===== config.mk =====
export PLATFORM = ihp-sg13g2
export DESIGN_NAME = panda_lsu
export DESIGN_NICKNAME = d
export VERILOG_FILES = /design/src/rtl/panda_pkg.sv /design/src/rtl/panda_lsu_align.sv /design/src/rtl/panda_lsu.sv
export SDC_FILE = /design/constraint.sdc
export NUM_CORES = 1
export LEC_CHECK = 0
export BUFFER_PORTS_ARGS = -buffer_cell sg13g2_buf_2
export CORE_MARGIN = 20
export CORE_UTILIZATION = 50
export DETAILED_ROUTE_END_ITERATION = 8
export PLACE_DENSITY = 0.85
export SYNTH_ARGS = -nofsm -noshare
export SYNTH_HDL_FRONTEND = slang
export SYNTH_SLANG_ARGS = --single-unit

===== constraint.sdc =====
create_clock -name clk_i -period 3.5 [get_ports clk_i]
set_input_delay 0.525 -clock clk_i [delete_from_list [all_inputs] [get_ports clk_i]]
set_output_delay 0.525 -clock clk_i [all_outputs]
set_load 0.1 [all_outputs]

===== src/rtl/panda_pkg.sv =====
// rtl/panda_pkg.sv - shared types for the panda load/store unit
// Purpose: access-size and LSU state encodings used by the LSU and its align helper.
// Ports: none (package).
package panda_pkg;

  typedef enum logic [1:0] {
    MemByte    = 2'b00,
    MemHalf    = 2'b01,
    MemWord    = 2'b10,
    MemIllegal = 2'b11
  } mem_size_e;

  typedef enum logic [1:0] {
    LsuIdle = 2'b00,
    LsuWait = 2'b01,
    LsuResp = 2'b10
  } lsu_state_e;

endpackage


===== src/rtl/panda_lsu_align.sv =====
// rtl/panda_lsu_align.sv - load data lane extraction and sign/zero extension
// Purpose: pick the addressed byte/half out of a 32-bit RAM word and extend it.
// Ports:
//   rdata       in  32  raw RAM word
//   offset      in  2   byte offset within the word
//   size        in  2   access size (mem_size_e)
//   is_unsigned in  1   1 = zero-extend, 0 = sign-extend
//   data        out 32  formatted load data
module panda_lsu_align
  import panda_pkg::*;
(
  input  logic [31:0] rdata,
  input  logic [1:0]  offset,
  input  mem_size_e   size,
  input  logic        is_unsigned,
  output logic [31:0] data
);

  logic [7:0]  byte_v;
  logic [15:0] half_v;

  always_comb begin
    byte_v = rdata[7:0];
    case (offset)
      2'd0: byte_v = rdata[7:0];
      2'd1: byte_v = rdata[15:8];
      2'd2: byte_v = rdata[23:16];
      2'd3: byte_v = rdata[31:24];
      default: byte_v = rdata[7:0];
    endcase
    // Halves are aligned, so only offset[1] selects the lane.
    half_v = offset[1] ? rdata[31:16] : rdata[15:0];
  end

  always_comb begin
    data = rdata;
    case (size)
      MemByte: data = {{24{~is_unsigned & byte_v[7]}}, byte_v};
      MemHalf: data = {{16{~is_unsigned & half_v[15]}}, half_v};
      default: data = rdata;
    endcase
  end

endmodule


===== src/rtl/panda_lsu.sv =====
// rtl/panda_lsu.sv - single-outstanding load/store unit in front of the data RAM
// Purpose: accept one request, drive the byte-enabled RAM, format load data, return a response.
// Ports:
//   clk_i, rst_i                          clock, synchronous active-high reset
//   req_valid_i/req_ready_o               request handshake
//   req_we_i, req_size_i, req_unsigned_i  request kind
//   req_addr_i, req_wdata_i               byte address, right-aligned store data
//   rsp_valid_o/rsp_ready_i               response handshake
//   rsp_rdata_o, rsp_err_o                formatted load data, access error
//   ram_ce_o, ram_we_o, ram_addr_o        RAM control and word address
//   ram_wdata_o, ram_rdata_i              RAM data
module panda_lsu
  import panda_pkg::*;
#(
  parameter int         AddrWidth    = 32,
  parameter int         Depth        = 1024,
  parameter logic       RamOutputReg = 1'b1
) (
  input  logic                     clk_i,
  input  logic                     rst_i,
  input  logic                     req_valid_i,
  output logic                     req_ready_o,
  input  logic                     req_we_i,
  input  logic [1:0]               req_size_i,
  input  logic                     req_unsigned_i,
  input  logic [AddrWidth-1:0]     req_addr_i,
  input  logic [31:0]              req_wdata_i,
  output logic                     rsp_valid_o,
  input  logic                     rsp_ready_i,
  output logic [31:0]              rsp_rdata_o,
  output logic                     rsp_err_o,
  output logic                     ram_ce_o,
  output logic [3:0]               ram_we_o,
  output logic [$clog2(Depth)-1:0] ram_addr_o,
  output logic [31:0]              ram_wdata_o,
  input  logic [31:0]              ram_rdata_i
);

  localparam int IdxW = $clog2(Depth);

  lsu_state_e state;
  mem_size_e  req_size;
  mem_size_e  lat_size;
  logic [1:0] lat_off;
  logic       lat_uns;

  logic                 accept;
  logic                 req_err;
  logic [AddrWidth-1:0] addr_hi;
  logic [3:0]           be;
  logic [31:0]          fmt_data;

  assign req_size    = mem_size_e'(req_size_i);
  assign req_ready_o = (state == LsuIdle);
  assign accept      = req_valid_i && (state == LsuIdle) && !rst_i;

  // Any address bit above the RAM's byte range makes the access out of range.
  assign addr_hi = req_addr_i >> (IdxW + 2);

  always_comb begin
    req_err = 1'b0;
    if (req_size == MemIllegal)                             req_err = 1'b1;
    if (req_size == MemHalf && req_addr_i[0])               req_err = 1'b1;
    if (req_size == MemWord && req_addr_i[1:0] != 2'b00)    req_err = 1'b1;
    if (|addr_hi)                                           req_err = 1'b1;
  end

  always_comb begin
    be          = 4'b1111;
    ram_wdata_o = req_wdata_i;
    case (req_size)
      MemByte: begin
        be          = 4'b0001 << req_addr_i[1:0];
        ram_wdata_o = {4{req_wdata_i[7:0]}};
      end
      MemHalf: begin
        be          = 4'b0011 << req_addr_i[1:0];
        ram_wdata_o = {2{req_wdata_i[15:0]}};
      end
      default: begin
        be          = 4'b1111;
        ram_wdata_o = req_wdata_i;
      end
    endcase
  end

  // The RAM is only touched in the accept cycle of a legal request.
  assign ram_ce_o   = accept && !req_err;
  assign ram_we_o   = (ram_ce_o && req_we_i) ? be : 4'b0000;
  assign ram_addr_o = req_addr_i[IdxW+1:2];

  // Without an output register the data arrives in the accept cycle, so format
  // from the live request; otherwise from the fields latched at accept.
  panda_lsu_align u_align (
    .rdata       (ram_rdata_i),
    .offset      (RamOutputReg ? lat_off  : req_addr_i[1:0]),
    .size        (RamOutputReg ? lat_size : req_size),
    .is_unsigned (RamOutputReg ? lat_uns  : req_unsigned_i),
    .data        (fmt_data)
  );

  always_ff @(posedge clk_i) begin
    if (rst_i) begin
      state       <= LsuIdle;
      rsp_valid_o <= 1'b0;
      rsp_err_o   <= 1'b0;
      rsp_rdata_o <= 32'h0;
      lat_off     <= 2'b00;
      lat_size    <= MemByte;
      lat_uns     <= 1'b0;
    end else begin
      case (state)
        LsuIdle: begin
          if (req_valid_i) begin
            lat_off  <= req_addr_i[1:0];
            lat_size <= req_size;
            lat_uns  <= req_unsigned_i;
            if (req_err || req_we_i) begin
              state       <= LsuResp;
              rsp_valid_o <= 1'b1;
              rsp_err_o   <= req_err;
              rsp_rdata_o <= 32'h0;
            end else if (RamOutputReg) begin
              state <= LsuWait;
            end else begin
              state       <= LsuResp;
              rsp_valid_o <= 1'b1;
              rsp_err_o   <= 1'b0;
              rsp_rdata_o <= fmt_data;
            end
          end
        end
        LsuWait: begin
          state       <= LsuResp;
          rsp_valid_o <= 1'b1;
          rsp_err_o   <= 1'b0;
          rsp_rdata_o <= fmt_data;
        end
        LsuResp: begin
          if (rsp_ready_i) begin
            state       <= LsuIdle;
            rsp_valid_o <= 1'b0;
            rsp_err_o   <= 1'b0;
            rsp_rdata_o <= 32'h0;
          end
        end
        default: state <= LsuIdle;
      endcase
    end
  end

endmodule


======== Yosys cells after proc, flatten, opt, wreduce, memory -nomap -nowiden ========
Index checks and enable logic that the tools add are counted.
storage, ports and cells
  output and inout bits ................... 82
  flip-flop bits (word level) ............. 41
operators by class
  reduce and logical (&&, ||, !) cells .... 19
  bitwise gates (word level) .............. 3
  shift operators ......................... 2
  eq/ne operators ......................... 12
  mux-type cells .......................... 25
operators by type and width
  kind                   number
  $pmux W32 S2           2
  $mux W32               3
  $pmux W32 S3           1
  $pmux W8 S4            1
  $reduce_or A20 Y1      1
  $mux W16               1
  $eq A2 B2 Y1 const B   5
  $mux W1                9
  $eq A2 B1 Y1 const B   4
  $logic_not A2 Y1       4
  $pmux W4 S2            1
  $logic_and A1 B1 Y1    6
  $mux W2                3
  $pmux W1 S3            2
  $pmux W2 S3            1
  $mux W4                1
  $ne A2 B2 Y1 const B   2
  $reduce_and A2 Y1      2
  $reduce_and A4 Y1      1
  $shl A1 B2 Y4 const A  1
  $shl A2 B2 Y4 const A  1
  $reduce_bool A3 Y1     1
  $and A1 B1 Y1          2
  $logic_not A1 Y1       2
  other kinds (4)        4

======== Longest topological paths before layout ========
Gate-level depths: netlist (run 1).
  word-level depth ........................ 9
  depth in mapped cells ................... 8
  gate-level depth less buffers ........... 5

======== By module ========
Synthesis (run 1) repeated with hierarchy kept, for this count alone.
second synthesis, totals
  cells, all modules ...................... 404
  area total of the unflattened synthesis .. 5402.7 um^2
by module, submodules not included
  module           cells an instance  sequential area each (um^2)  times used  area each (um^2)
  panda_lsu        284                2008.5                       1           4251.1
  panda_lsu_align  120                0.0                          1           1151.6

======== Least setup slack after synthesis (run 1) ========
No wires, ideal clock.
  path type ............................... in2out
  start point ............................. in req_addr_i[18]
  end point ............................... out ram_we_o[0]
  slack ................................... 1.191 ns
  cell stages on the path ................. 5
  arrival time ............................ 1.784 ns
  buffers on the path ..................... 0
  path through ............................ nor4_2 and4_1 and4_1 nand3_1 nor2_1
on the way
  word-level cells in the longest chain between the ends .. 6
ends and longest elaborated chain
  element              line             text
  start, declared      panda_lsu.sv:26  input logic [AddrWidth-1:0] req_addr_i,
  $reduce_or A20 Y1    panda_lsu.sv:65  if (|addr_hi) req_err = 1'b1;
  $mux W1              panda_lsu.sv:65
  $logic_not A1 Y1     panda_lsu.sv:88  assign ram_ce_o = accept && !req_err;
  $logic_and A1 B1 Y1  panda_lsu.sv:88
  $logic_and A1 B1 Y1  panda_lsu.sv:89  assign ram_we_o = (ram_ce_o && req_we_i) ? be : 4'b0000;
  $mux W4              panda_lsu.sv:89
  end, declared        panda_lsu.sv:33  output logic [3:0] ram_we_o,
Every way passes these cells.

======== Worst setup path after layout (run 1) ========
  start point ............................. in req_size_i[1]
  end point ............................... out ram_wdata_o[16]
on the way
  word-level cells in the longest chain between the ends .. 2
  elaborated cells between the ends (all ways) .. 3
  classes of those cells .................. 1 x eq/ne; 1 x mux; 1 x reduce/logical
ends and longest elaborated chain
  element                                           line             text
  start, declared                                   panda_lsu.sv:24  input logic [1:0] req_size_i,
  $eq A2 B1 Y1 or $logic_not A2 Y1 (tied branches)  panda_lsu.sv:71  case (req_size)
  $pmux W32 S2 *                                    panda_lsu.sv:71
  end, declared                                     panda_lsu.sv:35  output logic [31:0] ram_wdata_o,
Mark *: on every way between the ends. The rest lies on a longest branch, timed or not.

==> impl_metrics.yaml, run 1 <==
status:
  outcome: "finished, final reports clean"
placement:
  finalWeightedCongestion: 0.656
  pre_cts_ws_ns: 1.25
  dpl.hpwl_mm: 12.5
  dp_cells: 525
  numPortBuffers: 165
  postPlaceCellArea_um2: 6800
layout:
  areaGrowthSynthToFinish_pct: 34.6
  drive_above_1_share: 0.342
  fillers: 485
  fin_area_um2: 6970
  final_cells: 541
  antenna_cells: 0
  multiInputGateArea_um2: 2770
  final_cell_mix: "buf_2 (165), a21o_1 (51), dfrbpq_1 (41), tiehi (41), a21oi_1 (36)"
  final_common_cell: "buf_2"
  nNetsFinal: 640
  regArea_um2: 2010
critical_path:
  path_class: "primary input to output port"
  r2r_end: "rsp_rdata_o[26]$_SDFFE_PP0P_"
  cp-start-kind: "primary input"
  r2r-start: "state[0]$_SDFFE_PP0P_"
  endpoint_kind: "output port"
  critPathArrivalTime_ns: 1.76
  critPathRequiredTime_ns: 2.97
  startpoint: "req_size_i[1]"
  reg2regPathDepth: 8
  cp_max_fo: 8
  rrSetupSlack_ns: 1.89
detailed_routing:
  vias: 3008
  drtIter0Drc: 203
  ant_nets: 0
  metal2_length_mm: 6.68
  firstDrtPassIters: 4
  wl_metal3_mm: 7.18
  viasPerCell: 5.56
  route.metal4.wl_um: 464
  drt-total-wl_mm: 14.3
  wl_per_cell_um: 26.5
  drc: 0
min_path:
  hold_class: "flop to flop"
  holdPathEnd: "rsp_valid_o$_SDFFE_PP0P_"
  whs_path_depth: 2
  min_from: "rsp_valid_o$_SDFFE_PP0P_"
timing:
  rsz0062_at_grt: "no"
  setup_viol: 0
  post-route-period-util: 0.652
  tightest_slew_ns: 0.456
  max_freq_mhz: 438
  fin_ws_ns: 1.22
  fin_skew_ns: 0.00837
  hold_violations: 0
  drv_fanout: 0
  layout_min_cycle_time_ns: 2.28
  tns_ns: 0
  max_slew_margin: 0.818
  slew_violations: 0
die:
  chipHeight_um: 142
  nWellTaps: 0
  pin_count: 186
  core_um2: 9950
  initial_core_util: 0.520
  rows: 26
  dieArea_um2: 20100
  die_w_um: 142
global_routing:
  grt-busiest-layer: "Metal2"
  grt_util_metal4: 0.00141
  grt_use_metal2: 0.224
  gr-usage-all-layers: 0.0961
  grt_pass1_vias: 3082
  grt_pass1_wl_mm: 20.8
  antenna_found_initial: 0
  grt_overflow_total: 0
  grtUsagemetal3: 0.165
  grt_max_degree: 9
synth:
  ys_warn_count: 1
  syn-cell-area_um2: 5180
  synth_area_per_cell_um2: 15.5
  ys_seq_area_frac: 0.388
  netlist_top_cells_area: "dfrbpq_1 (39%), a21o_1 (13%), mux2_1 (8.8%)"
  synth.distinct_cells: 29
  postSynthCellCount: 333
  synth_top_area_cell: "dfrbpq_1"
  synth_top_cell_area_share: 0.388
  synth_seq_cells: 41
clock_tree:
  h-tree-depth: 3
  cts_hold_buf: 0
  clk-insertion-delay-late_ns: 0.23
  clkTransAtPathRegs_ns: 0.04
  clock-sinks: 41
  cts_setup_buffers: 0
  root_buffer: "buf_4"
  cts_tree: "done"
  cts_resized: 0
  cts_buffer_depth: 2
  cts_buffers: 9
flow_run:
  drv_cap: 0
power_and_ir_drop:
  vdd_drop_max_mv: 2.65
  pwr_density_cell_nw_per_um2: 160
  power_leakage_uw: 0.231
kinds of logic (layout without fill, tap and decap cells):
logic type             count (synthesis)  count (layout)  synth area share
flip-flops                            41              41             0.388
AO/OA/AOI/OAI                        124             124             0.263
buffers and inverters                 45             213            0.0750
other                                  1              41           0.00140
multiplexers                          25              25            0.0876
AND/OR/NAND/NOR                       97              97             0.185
final cells by class:
type	count	area share
inverters	6	0.00469
clock buffers	9	0.0188
flip-flops and latches	41	0.288
clock inverters	7	0.00547
tie cells	41	0.0427
multi-input cells	246	0.398
repair buffers	191	0.242
how the worst max path moves through the flow:
stage / to / cells past startpoint
after floorplan: ram_we_o[0] / 5
after global placement: ram_wdata_o[23] / 7
after detailed placement: ram_wdata_o[16] / 7
after CTS: ram_wdata_o[16] / 7
after global routing: ram_wdata_o[16] / 7
final: ram_wdata_o[16] / 7
critical path, stage by stage:
cell and delay (ns):
buf_2 0.09, buf_1 0.15, buf_1 0.20, buf_1 0.19, buf_1 0.20, mux2_1 0.20, buf_2 0.20
cells in the mapped netlist (all sizes together):
| master | n |
|---|---|
| and2 | 18 |
| nand2 | 15 |
| nor2 | 16 |
| a221oi | 7 |
| tiehi | 1 |
| nand3b | 4 |
| nor4 | 6 |
| nand3 | 8 |
| or2 | 3 |
| a21o | 51 |
| a22oi | 3 |
| nand4 | 1 |
| or3 | 7 |
| mux2 | 25 |
| a21oi | 37 |
| buf | 39 |
| dfrbpq | 41 |
| inv | 6 |
| o21ai | 26 |
| and4 | 2 |
| nor2b | 12 |
| nand2b | 5 |
through the flow:
step                       util  hold WS (ns)  power [uW]
after global placement    0.683         0.287         906
after CTS                 0.700         0.309        1120
final                     0.700         0.307        1110
after global routing      0.700         0.320        1150
after floorplan               -         0.281         857
after detailed placement  0.683         0.297         911
where the power goes:
group | switching, uW | internal (uW) | total, uW
registers | 3.80 | 639 | 643
logic | 182 | 81.1 | 263
clock network | 107 | 100 | 208
total | 293 | 821 | 1110
registers in the layout, indices dropped and copies added, names as in the netlist:
signal,count
rsp_err_o,1
lat_uns,1
lat_size,2
rsp_rdata_o,32
lat_off,2
state,2
rsp_valid_o,1
layer usage:
metal | vias to the layer above | part of all wire
Metal5 | - | 0
Metal4 | 0 | 0.032
Metal3 | 97 | 0.50
Metal2 | 1335 | 0.47
Metal1 | 1576 | -
Power figures use the tool's default switching activity.
==> run 2, diff against run 1 <==
Settings changed: CORE_UTILIZATION 50 to 42, PLACE_DENSITY 0.85 to 0.75.
Clock period 3.5 ns to 1.9 ns, I/O delays scaled along.
==> run 2 against run 1 <==
Compared with the run above: power rose by 85%; final cell count rose by 0.37%; sequential cell count did not move; register-to-register slack got worse by 1.3 ns; via count fell by 0.76%; clock power rose by 88%; routed wire length rose by 1.2%; critical path type unchanged; largest power group unchanged.
==> impl_metrics.yaml, run 2 (synthesis gave the netlist of run 1 again) <==
status:
  outcome: "finished, final reports clean"
clock_tree:
  clock-sinks: 41
  cts_buffer_depth: 2
  cts_hold_buf: 0
  cts_buffers: 9
  root_buffer: "buf_4"
  h-tree-depth: 3
  cts_resized: 0
  clkTransAtPathRegs_ns: 0.04
  clk-insertion-delay-late_ns: 0.24
  cts_tree: "done"
  cts_setup_buffers: 0
timing:
  drv_fanout: 0
  rsz0062_at_grt: "no"
  max_slew_margin: 0.892
  tns_ns: 0
  fin_skew_ns: 0.00593
  setup_viol: 0
  slew_violations: 0
  post-route-period-util: 0.885
  hold_violations: 0
  hold_ws_ns: 0.203
  layout_min_cycle_time_ns: 1.68
  max_freq_mhz: 595
  tightest_slew_ns: 0.270
layout:
  final_common_cell: "buf_2"
  largest_reg_flops: 32
  areaGrowthSynthToFinish_pct: 34.9
  nNetsFinal: 642
  fillers: 647
  largest-register: "rsp_rdata_o"
  final_cell_mix: "buf_2 (166), a21o_1 (51), dfrbpq_1 (41), tiehi (41), a21oi_1 (36)"
  antenna_cells: 0
  final_cells: 543
  drive_above_1_share: 0.343
power_and_ir_drop:
  power_leakage_uw: 0.334
  vdd_drop_max_mv: 2.46
  pwr_density_cell_nw_per_um2: 296
  power_uw: 2060
critical_path:
  cp-start-kind: "primary input"
  reg2regPathDepth: 6
  endpoint: "ram_we_o[1]"
  critPathRequiredTime_ns: 1.62
  r2r_end: "rsp_rdata_o[7]$_SDFFE_PP0P_"
  r2r-start: "lat_size[0]$_SDFFE_PP0P_"
  critPathArrivalTime_ns: 1.40
  critPathMaxStageDelay_ns: 0.23
  startpoint: "req_addr_i[14]"
  path_class: "primary input to output port"
  cp_max_fo: 4
  rrSetupSlack_ns: 0.57
  cp_cell_sequence: "buf_2 > nor4_2 > and4_1 > and4_1 > nand3_1 > nor2_1 > buf_2"
  critPathSlowestCell: "buf_2"
  endpoint_kind: "output port"
detailed_routing:
  ant_nets: 0
  vias: 2985
  drc: 0
  drtIter0Drc: 124
  wl_per_cell_um: 26.7
  viasPerCell: 5.50
  drt-total-wl_mm: 14.5
  firstDrtPassIters: 4
global_routing:
  grt_pass1_vias: 3134
  grt_pass1_wl_mm: 21.2
  grt_max_degree: 9
  grt_overflow_total: 0
  antenna_found_initial: 0
  gr-usage-all-layers: 0.0859
placement:
  dp_cells: 527
  finalWeightedCongestion: 0.656
  dpl.hpwl_mm: 12.5
  numPortBuffers: 165
die:
  pin_count: 186
  die_w_um: 151
  initial_core_util: 0.443
  rows: 28
  dieArea_um2: 22800
  core_um2: 11700
  nWellTaps: 0
  chipHeight_um: 151
min_path:
  min_from: "req_we_i"
  hold_class: "primary input to flop"
flow_run:
  drv_cap: 0
## run 2: stage by stage
step | setup slack [ns] | utilization | instance area (um^2)
floorplan | -0.155 | - | 5470
global placement | 0.290 | 0.583 | 6810
detailed placement | 0.219 | 0.583 | 6810
CTS | 0.219 | 0.598 | 6980
global route | 0.118 | 0.598 | 6980
finish | 0.219 | 0.598 | 6980
## run 2: cell type report
| type | count | area [um^2] | share of cell area |
|---|---|---|---|
| clock buffer | 9 | 131 | 0.0187 |
| inverter | 6 | 32.7 | 0.00468 |
| sequential | 41 | 2010 | 0.288 |
| tie | 41 | 298 | 0.0426 |
| multi-input combinational | 246 | 2770 | 0.397 |
| timing repair buffer | 193 | 1700 | 0.244 |
| clock inverter | 7 | 38.1 | 0.00546 |
## run 2: where the power goes
| part | internal [uW] | switching, uW |
|---|---|---|
| clock | 185 | 207 |
| combinational | 150 | 336 |
| sequential | 1180 | 6.92 |
## run 2: worst min-delay path by stage
stage / to / cells after the start
3_5_place_dp: rsp_valid_o$_SDFFE_PP0P_ / 2
3_3_place_gp: rsp_valid_o$_SDFFE_PP0P_ / 2
5_1_grt: state[0]$_SDFFE_PP0P_ / 2
2_1_floorplan: lat_uns$_SDFFE_PP0P_ / 2
6_report: state[0]$_SDFFE_PP0P_ / 2
4_1_cts: state[0]$_SDFFE_PP0P_ / 2
## run 2: routing by layer
metal	share of wire	up-vias	wire length, um	track usage
Metal2	0.46	1337	6630	0.191
Metal4	0.026	0	381	0.00206
Metal1	-	1576	-	-
Metal3	0.52	72	7490	0.154
Metal5	0	-	0	0
## run 2: worst max-delay path, delay by kind of cell
| family | cells | cell delay (ns) |
|---|---|---|
| buf+inv | 2 | 0.29 |
| simple gates | 5 | 0.82 |
